--- config.mk ---
export PLATFORM = asap7
export DESIGN_NAME = xbit_sequencer
export DESIGN_NICKNAME = d
export VERILOG_FILES = /design/src/rtl/xbit_seq_pkg.sv /design/src/rtl/xbit_seq_classify.sv /design/src/rtl/xbit_sequencer.sv
export SDC_FILE = /design/constraint.sdc
export NUM_CORES = 1
export LEC_CHECK = 0
export ABC_AREA = 1
export BUFFER_PORTS_ARGS = -buffer_cell BUFx2_ASAP7_75t_R
export CAP_MARGIN = 10
export CORE_ASPECT_RATIO = 0.8
export CORE_MARGIN = 1
export CORE_UTILIZATION = 56
export CORNER = TC
export CTS_BUF_LIST = BUFx8_ASAP7_75t_R BUFx16f_ASAP7_75t_R
export DETAILED_ROUTE_END_ITERATION = 10
export PLACE_DENSITY_LB_ADDON = 0.05
export SLEW_MARGIN = 40
export SYNTH_ARGS = -nofsm -noshare
export SYNTH_HDL_FRONTEND = slang
export SYNTH_SLANG_ARGS = --single-unit
--- constraint.sdc ---
# times in ps, capacitances in fF
create_clock -name clock -period 790 [get_ports clock]
set_input_delay 237 -clock clock [delete_from_list [all_inputs] [get_ports clock]]
set_output_delay 237 -clock clock [all_outputs]
set_load 1 [all_outputs]
--- src/rtl/xbit_seq_pkg.sv ---
// Shared types and constants for the CB-prefix bit/rotate sequencer.
package xbit_seq_pkg;

    typedef enum logic [2:0] {
        S_IDLE,
        S_FETCH_DISP,
        S_FETCH_OP,
        S_CALC,
        S_MEM_RD,
        S_EXEC,
        S_MEM_WR
    } state_t;

    localparam logic [1:0] ADDR_PC  = 2'd0;
    localparam logic [1:0] ADDR_HL  = 2'd1;
    localparam logic [1:0] ADDR_IDX = 2'd2;

    localparam logic [1:0] GRP_ROT = 2'd0;
    localparam logic [1:0] GRP_BIT = 2'd1;
    localparam logic [1:0] GRP_RES = 2'd2;
    localparam logic [1:0] GRP_SET = 2'd3;

    localparam logic [2:0] REG_MEM = 3'b110;

endpackage

--- src/rtl/xbit_seq_classify.sv ---
// Combinational classification of a CB opcode and its addressing form.
module xbit_seq_classify
    import xbit_seq_pkg::*;
(
    input  logic [7:0] op,
    input  logic       indexed,
    output logic       is_mem,
    output logic       is_bit,
    output logic       writes_reg,
    output logic       writes_flags
);

    assign is_mem       = indexed || (op[2:0] == REG_MEM);
    assign is_bit       = (op[7:6] == GRP_BIT);
    // Indexed forms with a register field also copy the result into that register.
    assign writes_reg   = (op[2:0] != REG_MEM) && !is_bit;
    assign writes_flags = (op[7:6] == GRP_ROT) || (op[7:6] == GRP_BIT);

endmodule

--- src/rtl/xbit_sequencer.sv ---
// Sequencer for CB-prefixed bit/rotate instructions: fetches, read-modify-write and strobes.
module xbit_sequencer
    import xbit_seq_pkg::*;
(
    input  logic       clock,
    input  logic       reset,
    input  logic       start,
    input  logic       indexed,
    input  logic [7:0] bus_data,
    input  logic       mem_ready,
    output logic       mem_req,
    output logic       mem_we,
    output logic [1:0] addr_sel,
    output logic       pc_inc,
    output logic [7:0] opcode,
    output logic [7:0] disp,
    output logic       mdr_load,
    output logic       alu_en,
    output logic [1:0] alu_group,
    output logic [2:0] alu_sel,
    output logic [2:0] reg_sel,
    output logic       reg_write,
    output logic       flags_write,
    output logic       busy,
    output logic       done
);

    state_t     state_q, state_d;
    logic       idx_q;
    logic [7:0] opcode_q, disp_q;
    logic [7:0] cls_op;
    logic       is_mem, is_bit, writes_reg, writes_flags;
    logic [1:0] mem_addr;

    xbit_seq_classify u_classify (
        .op          (cls_op),
        .indexed     (idx_q),
        .is_mem      (is_mem),
        .is_bit      (is_bit),
        .writes_reg  (writes_reg),
        .writes_flags(writes_flags)
    );

    assign mem_addr  = idx_q ? ADDR_IDX : ADDR_HL;
    assign opcode    = opcode_q;
    assign disp      = disp_q;
    assign alu_group = opcode_q[7:6];
    assign alu_sel   = opcode_q[5:3];
    assign reg_sel   = opcode_q[2:0];

    always_ff @(posedge clock) begin
        if (reset) begin
            state_q  <= S_IDLE;
            idx_q    <= 1'b0;
            opcode_q <= 8'h00;
            disp_q   <= 8'h00;
        end else begin
            state_q <= state_d;
            if (state_q == S_IDLE && start) begin
                idx_q <= indexed;
                if (!indexed) disp_q <= 8'h00;
            end
            if (state_q == S_FETCH_DISP && mem_ready) disp_q <= bus_data;
            if (state_q == S_FETCH_OP && mem_ready) opcode_q <= bus_data;
        end
    end

    always_comb begin
        state_d     = state_q;
        mem_req     = 1'b0;
        mem_we      = 1'b0;
        addr_sel    = ADDR_PC;
        pc_inc      = 1'b0;
        mdr_load    = 1'b0;
        alu_en      = 1'b0;
        reg_write   = 1'b0;
        flags_write = 1'b0;
        done        = 1'b0;
        busy        = (state_q != S_IDLE);
        cls_op      = opcode_q;
        case (state_q)
            S_IDLE: begin
                if (start) state_d = indexed ? S_FETCH_DISP : S_FETCH_OP;
            end
            S_FETCH_DISP: begin
                mem_req = 1'b1;
                if (mem_ready) begin
                    pc_inc  = 1'b1;
                    state_d = S_FETCH_OP;
                end
            end
            S_FETCH_OP: begin
                // The next state depends on the opcode arriving on the bus this cycle.
                mem_req = 1'b1;
                cls_op  = bus_data;
                if (mem_ready) begin
                    pc_inc = 1'b1;
                    if (idx_q)       state_d = S_CALC;
                    else if (is_mem) state_d = S_MEM_RD;
                    else             state_d = S_EXEC;
                end
            end
            S_CALC: begin
                addr_sel = ADDR_IDX;
                state_d  = S_MEM_RD;
            end
            S_MEM_RD: begin
                mem_req  = 1'b1;
                addr_sel = mem_addr;
                if (mem_ready) begin
                    mdr_load = 1'b1;
                    state_d  = S_EXEC;
                end
            end
            S_EXEC: begin
                alu_en      = 1'b1;
                reg_write   = writes_reg;
                flags_write = writes_flags;
                if (!is_mem || is_bit) begin
                    done    = 1'b1;
                    state_d = S_IDLE;
                end else begin
                    state_d = S_MEM_WR;
                end
            end
            S_MEM_WR: begin
                mem_req  = 1'b1;
                mem_we   = 1'b1;
                addr_sel = mem_addr;
                if (mem_ready) begin
                    done    = 1'b1;
                    state_d = S_IDLE;
                end
            end
            default: state_d = S_IDLE;
        endcase
    end

endmodule

==> summary.md, run 1 <==
| Metric | Value |
|---|---|
| Main area contributors after synthesis | `DFFHQNx1 30%, NAND2x1 9.9%, AOI21x1 9.6%` |
| WL/cell | `1.568 um` |
| Post-CTS setup buffers | `0` |
| Reg-to-reg startpoint | `state_q[1]` |
| Post-route cell area | `23.31 um2` |
| Mapped Area | `19.48 um2` |
| Placed insts | `232` |
| CP Depth | `8` |
| Diode count | `0` |
| Flop2flop setup slack | `511 ps` |
| Setup TNS | `0 ps` |
| Vias | `1417` |
| Layout cell share with drive strength beyond 1 | `0.4444` |
| Placed Area | `22.61 um2` |
| Root buffer cell | `BUFx8` |
| P_leak | `21.66 nW` |
| Area Growth Syn to Fin | `19.68%` |
| Rel. slew slack | `0.5473` |
| IO buf count | `47` |
| Outcome | `completed` |
| Final setup viols | `0` |
| Worst path arrival time | `370 ps` |
| Crit path max-delay cell type | `BUFx2` |
| Critical path peak fanout | `3` |
| Via-to-Cell Ratio | `6.004` |
| RSZ-0062 raised after global routing | `no` |
| Final number of hold-violating endpoints | `0` |
| H-tree Lvls | `1` |
| Residual DRC | `0` |
| Sum of buffers and inverters on the critical path | `3` |
| Sequential area share after synthesis | `0.2994` |
| CP Cell Sequence | `BUFx2 -> INVx1 -> NAND3x1 -> NAND2x2 -> AOI21x1 -> AOI21x1 -> OAI21x1 -> BUFx2` |
| Die extent in x | `8.593 um` |
| Critical Path Source Type | `input pin` |
| Clock Path Buffers | `2` |
| Routed Antenna Nets | `0` |
| Flops & latches, synth | `20` |
| Largest net degree at the start of global routing | `13` |
| Period utilization | `0.7678` |
| Final clock skew | `1.242 ps` |
| # clock sinks | `20` |
| Post-Route Utilization | `0.6955` |
| Layout net count | `212` |
| Slew Viols, Final | `0` |
| CP endpoint kind | `primary output` |
| Critical Path End | `done` |
| Commonest non-fill, non-tap cells in the layout | `47 x BUFx2, 27 x INVx1, 22 x NAND2x1, 20 x DFFHQNx1` |
| Core ar. | `33.52 um2` |
| Reg2reg end | `state_q[1]` |
| Crit path largest cell delay | `21 ps` |
| Synth area leader | `DFFHQNx1` |
| First DRT Iteration DRCs | `3` |
| CP top delay family | `buffers and inverters` |
| Kind of critical path | `in -> out` |
| Reg clk slew, reported paths | `15 ps` |
| Io pins | `48` |
| Vias in the first global route | `1355` |
| DP HPWL | `304 um` |
| Mapped Cells | `160` |
| WL final | `370 um` |
| Max VDD drop | `0.001678 V` |
| FF-to-FF path depth | `8` |
| Hold Worst Slack | `68.94 ps` |
| Fin crit period | `606.5 ps` |
| Syn Nets | `173` |
| Worst-margin pin slew | `144.9 ps` |
| Post_cts resized | `0` |
| Gr ovfl total | `0` |
| First-pass GRT wire length | `594 um` |
| TritonCTS clock tree | `built` |
| Max-cap violations | `0` |
| DR pass1 iterations | `2` |
| Inserted Clock Buffers | `3` |
| Max Fclk | `1.649 GHz` |
| Initial Util | `0.5811` |
| Power Dens Cells | `7567 nW/um2` |
| Post-synth top area share | `0.2994` |
| Synth cell types | `27` |
| Fin cells | `236` |
| Gpl congestion | `0.5267` |
| Critical Path Source | `bus_data[0]` |
| GRT Resource Usage Total | `0.07331` |
| Min-delay worst type | `reg -> reg` |
| CTS Hold Bufs | `0` |
| Commonest non-fill, non-tap cell in the layout | `BUFx2` |
| Die Area | `62.51 um2` |
| YS warnings | `1` |
| FP Rows | `19` |
| Req. time, crit path | `553 ps` |
| Skew-Pair Late Insertion Delay | `44 ps` |
| Die Y | `7.274 um` |
| Mapped Avg Cell Area | `0.1217 um2` |
[state kept, by name, summed over array words and instances (netlist names)]
signal   count
disp         8
opcode       8
state_q      3
idx_q        1
[cell type report]
cell class / count / area (um2)
sequential: 20 / 5.832
clock buffer: 4 / 0.6998
multi-input combinational: 95 / 10.64
tap: 38 / 1.108
fill: 208 / 10.21
timing repair buffer: 47 / 3.426
inverter: 32 / 1.604
[worst min-delay path, delay by kind of cell, from the launching register on]
family | cells | cell delay, ps
buf+inv | 1 | 11
compound gates | 1 | 9
flops | 1 | 48
simple gates | 1 | 14
[per-layer routing]
metal | up-vias | track usage | wire (um)
M7 | - | 0 | 0
M6 | 0 | 0 | 0
M5 | 0 | 0.02414 | 26
M4 | 29 | 0.03353 | 36
M3 | 91 | 0.1278 | 149
M2 | 728 | 0.1741 | 158
M1 | 569 | - | -
[synthesized netlist by cell type (all sizes together)]
library cell   n
AND3           4
AOI22          1
AND2           7
AO22           1
DFFHQN        20
NAND3          4
NOR2           5
BUF           13
OAI21          9
AOI211         1
INV           32
OA211          1
AOI21         16
OA21          16
OR3            5
NAND2         25
[cell families after synthesis]
group / share of synthesized area
DFF: 0.2994
and+or+nand+nor: 0.2837
AOI/OAI and AO/OA: 0.2627
buffers and inverters: 0.1542
[per-stage QoR]
stage	power, mW	worst slack (ps)
after floorplan	0.1398	230.4
after global placement	0.1497	186.1
final	0.1764	183.5
after CTS	0.1772	183.0
after detailed placement	0.1507	183.3
after global routing	0.1827	179.5
[report_power, final]
group	leakage, nW	switching [mW]	internal [mW]
combinational	16.3	0.0550	0.0405
sequential	4.44	0.0122	0.0419
clock	0.955	0.00971	0.0172
[worst min-delay path by stage]
stage / startpoint / end / slack (ps) / cells past startpoint
floorplan: disp[0] / disp[0] / 71 / 3
global placement: disp[6] / disp[6] / 69 / 3
detailed placement: disp[6] / disp[6] / 69 / 3
CTS: disp[1] / disp[1] / 69 / 3
global route: disp[6] / disp[6] / 71 / 3
finish: disp[6] / disp[6] / 69 / 3
Power figures use the tool's default switching activity.
==> run 2, diff against run 1 <==
- CORE_UTILIZATION: 56 -> 47
- clock period: 790 -> 520 ps (I/O delays scaled with it)
==> run 2 against run 1 <==
Against the previous run: combinational power increased by 56%; via count shrank 4.0%; sequential share of layout area about the same; count of clock-buffer cells in the layout is 1 lower; sequential power rose by 44%; critical endpoint unchanged; highest routed layer unchanged.
==> summary.md, run 2 (synthesized netlist as in run 1, its figures left out) <==
| Metric | Value |
|---|---|
| Slew Viols, Final | `0 (unchanged)` |
| Worst path arrival time | `304 ps (was 370 ps)` |
| Die Y | `7.758 um (was 7.274 um)` |
| Routed Antenna Nets | `0 (unchanged)` |
| Critical Path Source Type | `register (was input pin)` |
| Max-cap violations | `0 (unchanged)` |
| Outcome | `completed (unchanged)` |
| Max VDD drop | `0.002966 V (was 0.001678 V)` |
| Vias in the first global route | `1400 (was 1355)` |
| M2 WL | `156 um (was 158 um)` |
| Final clock skew | `1.770 ps (was 1.242 ps)` |
| Vias | `1360 (was 1417)` |
| Sw Pwr | `0.1142 mW (was 0.07687 mW)` |
| Rel. slew slack | `0.6123 (was 0.5473)` |
| P_leak | `21.56 nW (was 21.66 nW)` |
| Period utilization | `0.8843` |
| Power Dens Cells | `11130 nW/um2 (was 7567 nW/um2)` |
| H-tree Lvls | `1 (unchanged)` |
| Final setup viols | `0 (unchanged)` |
| WL/cell | `1.483 um (was 1.568 um)` |
| Worst-margin pin slew | `124.1 ps (was 144.9 ps)` |
| Seq pwr share | `0.299 (was 0.307)` |
| Die Area | `71.35 um2 (was 62.51 um2)` |
| Max Fclk | `2.175 GHz` |
| # clock sinks | `20 (unchanged)` |
| Root buffer cell | `BUFx8 (unchanged)` |
| Fin crit period | `459.8 ps` |
| M3 wire length | `144 um (was 149 um)` |
| Reg clk slew, reported paths | `15 ps (about the same)` |
| Final Power | `0.2598 mW (was 0.1764 mW)` |
| Area Growth Syn to Fin | `19.83% (was 19.68%)` |
| Req. time, crit path | `364 ps (was 553 ps)` |
| Layout cell share with drive strength beyond 1 | `0.4444 (unchanged)` |
| Clock power share | `0.127 (was 0.152)` |
| DR pass1 iterations | `3 (was 2)` |
| Final number of hold-violating endpoints | `0 (unchanged)` |
| WL final | `356 um (was 370 um)` |
| Fillers | `259 (was 208)` |
| Setup TNS | `0 ps (unchanged)` |
| Initial Util | `0.4820 (was 0.5811)` |
| RSZ-0062 raised after global routing | `no (unchanged)` |
| Gpl congestion | `0.4902 (was 0.5267)` |
| Wire length on M4 | `29 um (was 36 um)` |
| CP endpoint kind | `primary output (unchanged)` |
| Gr ovfl total | `0 (unchanged)` |
| CTS Hold Bufs | `0 (unchanged)` |
| GRT Resource Usage Total | `0.06510 (was 0.07331)` |
| FP Rows | `21 (was 19)` |
| Residual DRC | `0 (unchanged)` |
| Io pins | `48 (unchanged)` |
| Layout net count | `213 (was 212)` |
| Combinational share of power | `0.574 (was 0.541)` |
| First DRT Iteration DRCs | `4 (was 3)` |
| Core ar. | `40.42 um2 (was 33.52 um2)` |
| Post_cts resized | `0 (unchanged)` |
| IO buf count | `47 (unchanged)` |
| Diode count | `0 (unchanged)` |
| Largest net degree at the start of global routing | `13 (unchanged)` |
| Inserted Clock Buffers | `3 (unchanged)` |
| Placed Area | `22.82 um2 (was 22.61 um2)` |
| Commonest non-fill, non-tap cells in the layout | `47 x BUFx2, 27 x INVx1, 22 x NAND2x1, 20 x DFFHQNx1 (unchanged)` |
| FF-to-FF path depth | `4 (was 8)` |
| First-pass GRT wire length | `605 um (was 594 um)` |
| Sw frac | `0.4394 (was 0.4358)` |
| Post-route cell area | `23.34 um2 (was 23.31 um2)` |
| DP HPWL | `295.6 um (was 304 um)` |
| Clock Path Buffers | `2 (unchanged)` |
| Skew-Pair Late Insertion Delay | `44 ps (about the same)` |
| Via-to-Cell Ratio | `5.667 (was 6.004)` |
| Die extent in x | `9.197 um (was 8.593 um)` |
| Critical path peak fanout | `6 (was 3)` |
| TritonCTS clock tree | `built (unchanged)` |
| Int Pwr | `0.1456 mW (was 0.09952 mW)` |
| Kind of critical path | `reg -> out (was in -> out)` |
| Commonest non-fill, non-tap cell in the layout | `BUFx2 (unchanged)` |
| Hold Path Stages | `3 (unchanged)` |
| Min-delay worst type | `reg -> reg (unchanged)` |
| Post-CTS setup buffers | `0 (unchanged)` |
## run 2: area by class of cell
| cell class | count | area [um2] | share of cell area |
|---|---|---|---|
| Inverter | 32 | 1.604 | 0.06871 |
| Timing Repair Buffer | 48 | 3.514 | 0.1505 |
| Sequential cell | 20 | 5.832 | 0.2498 |
| Tap cell | 42 | 1.225 | 0.05247 |
| Multi-Input combinational cell | 95 | 10.64 | 0.4560 |
| Clock buffer | 3 | 0.5249 | 0.02249 |
## run 2: per-layer routing
| layer | share of wire | GRT usage | up-vias |
|---|---|---|---|
| M1 | - | - | 571 |
| M2 | 0.44 | 0.1495 | 690 |
| M3 | 0.40 | 0.1145 | 70 |
| M4 | 0.081 | 0.03088 | 29 |
| M5 | 0.073 | 0.02609 | 0 |
| M6 | 0 | 0 | 0 |
| M7 | 0 | 0 | - |
## run 2: critical path, stage by stage, from the launching register on
cell      delay [ps]
DFFHQNx1          97
NAND3x2           59
INVx3             18
NAND2x2           17
AOI21x1           16
AOI21x1           18
OAI21x1           11
BUFx2             20
## run 2: worst paths after layout
kind,from,end,slack (ps)
hold reg to reg,disp[0],disp[0],69
setup / recovery,state_q[2],done,60
hold / removal,disp[0],disp[0],69
setup reg to reg,state_q[2],opcode[6],251
## run 2: power groups by stage
stage               logic, mW  clock network [mW]  registers [mW]
floorplan               0.143                   0          0.0696
detailed placement      0.151                   0          0.0792
CTS                     0.151              0.0337          0.0777
global route            0.158              0.0349          0.0783
global placement        0.150                   0          0.0790
finish                  0.149              0.0330          0.0777
## run 2: per-stage QoR
stage               instances  hold slack (ps)    util  worst slack, ps
floorplan                 160            70.67       -            122.4
global placement          237            68.52  0.5646            77.88
detailed placement        237            68.76  0.5646            75.06
CTS                       240            69.39  0.5776            59.26
global route              240            71.54  0.5776            48.32
finish                    240            69.12  0.5776            60.16
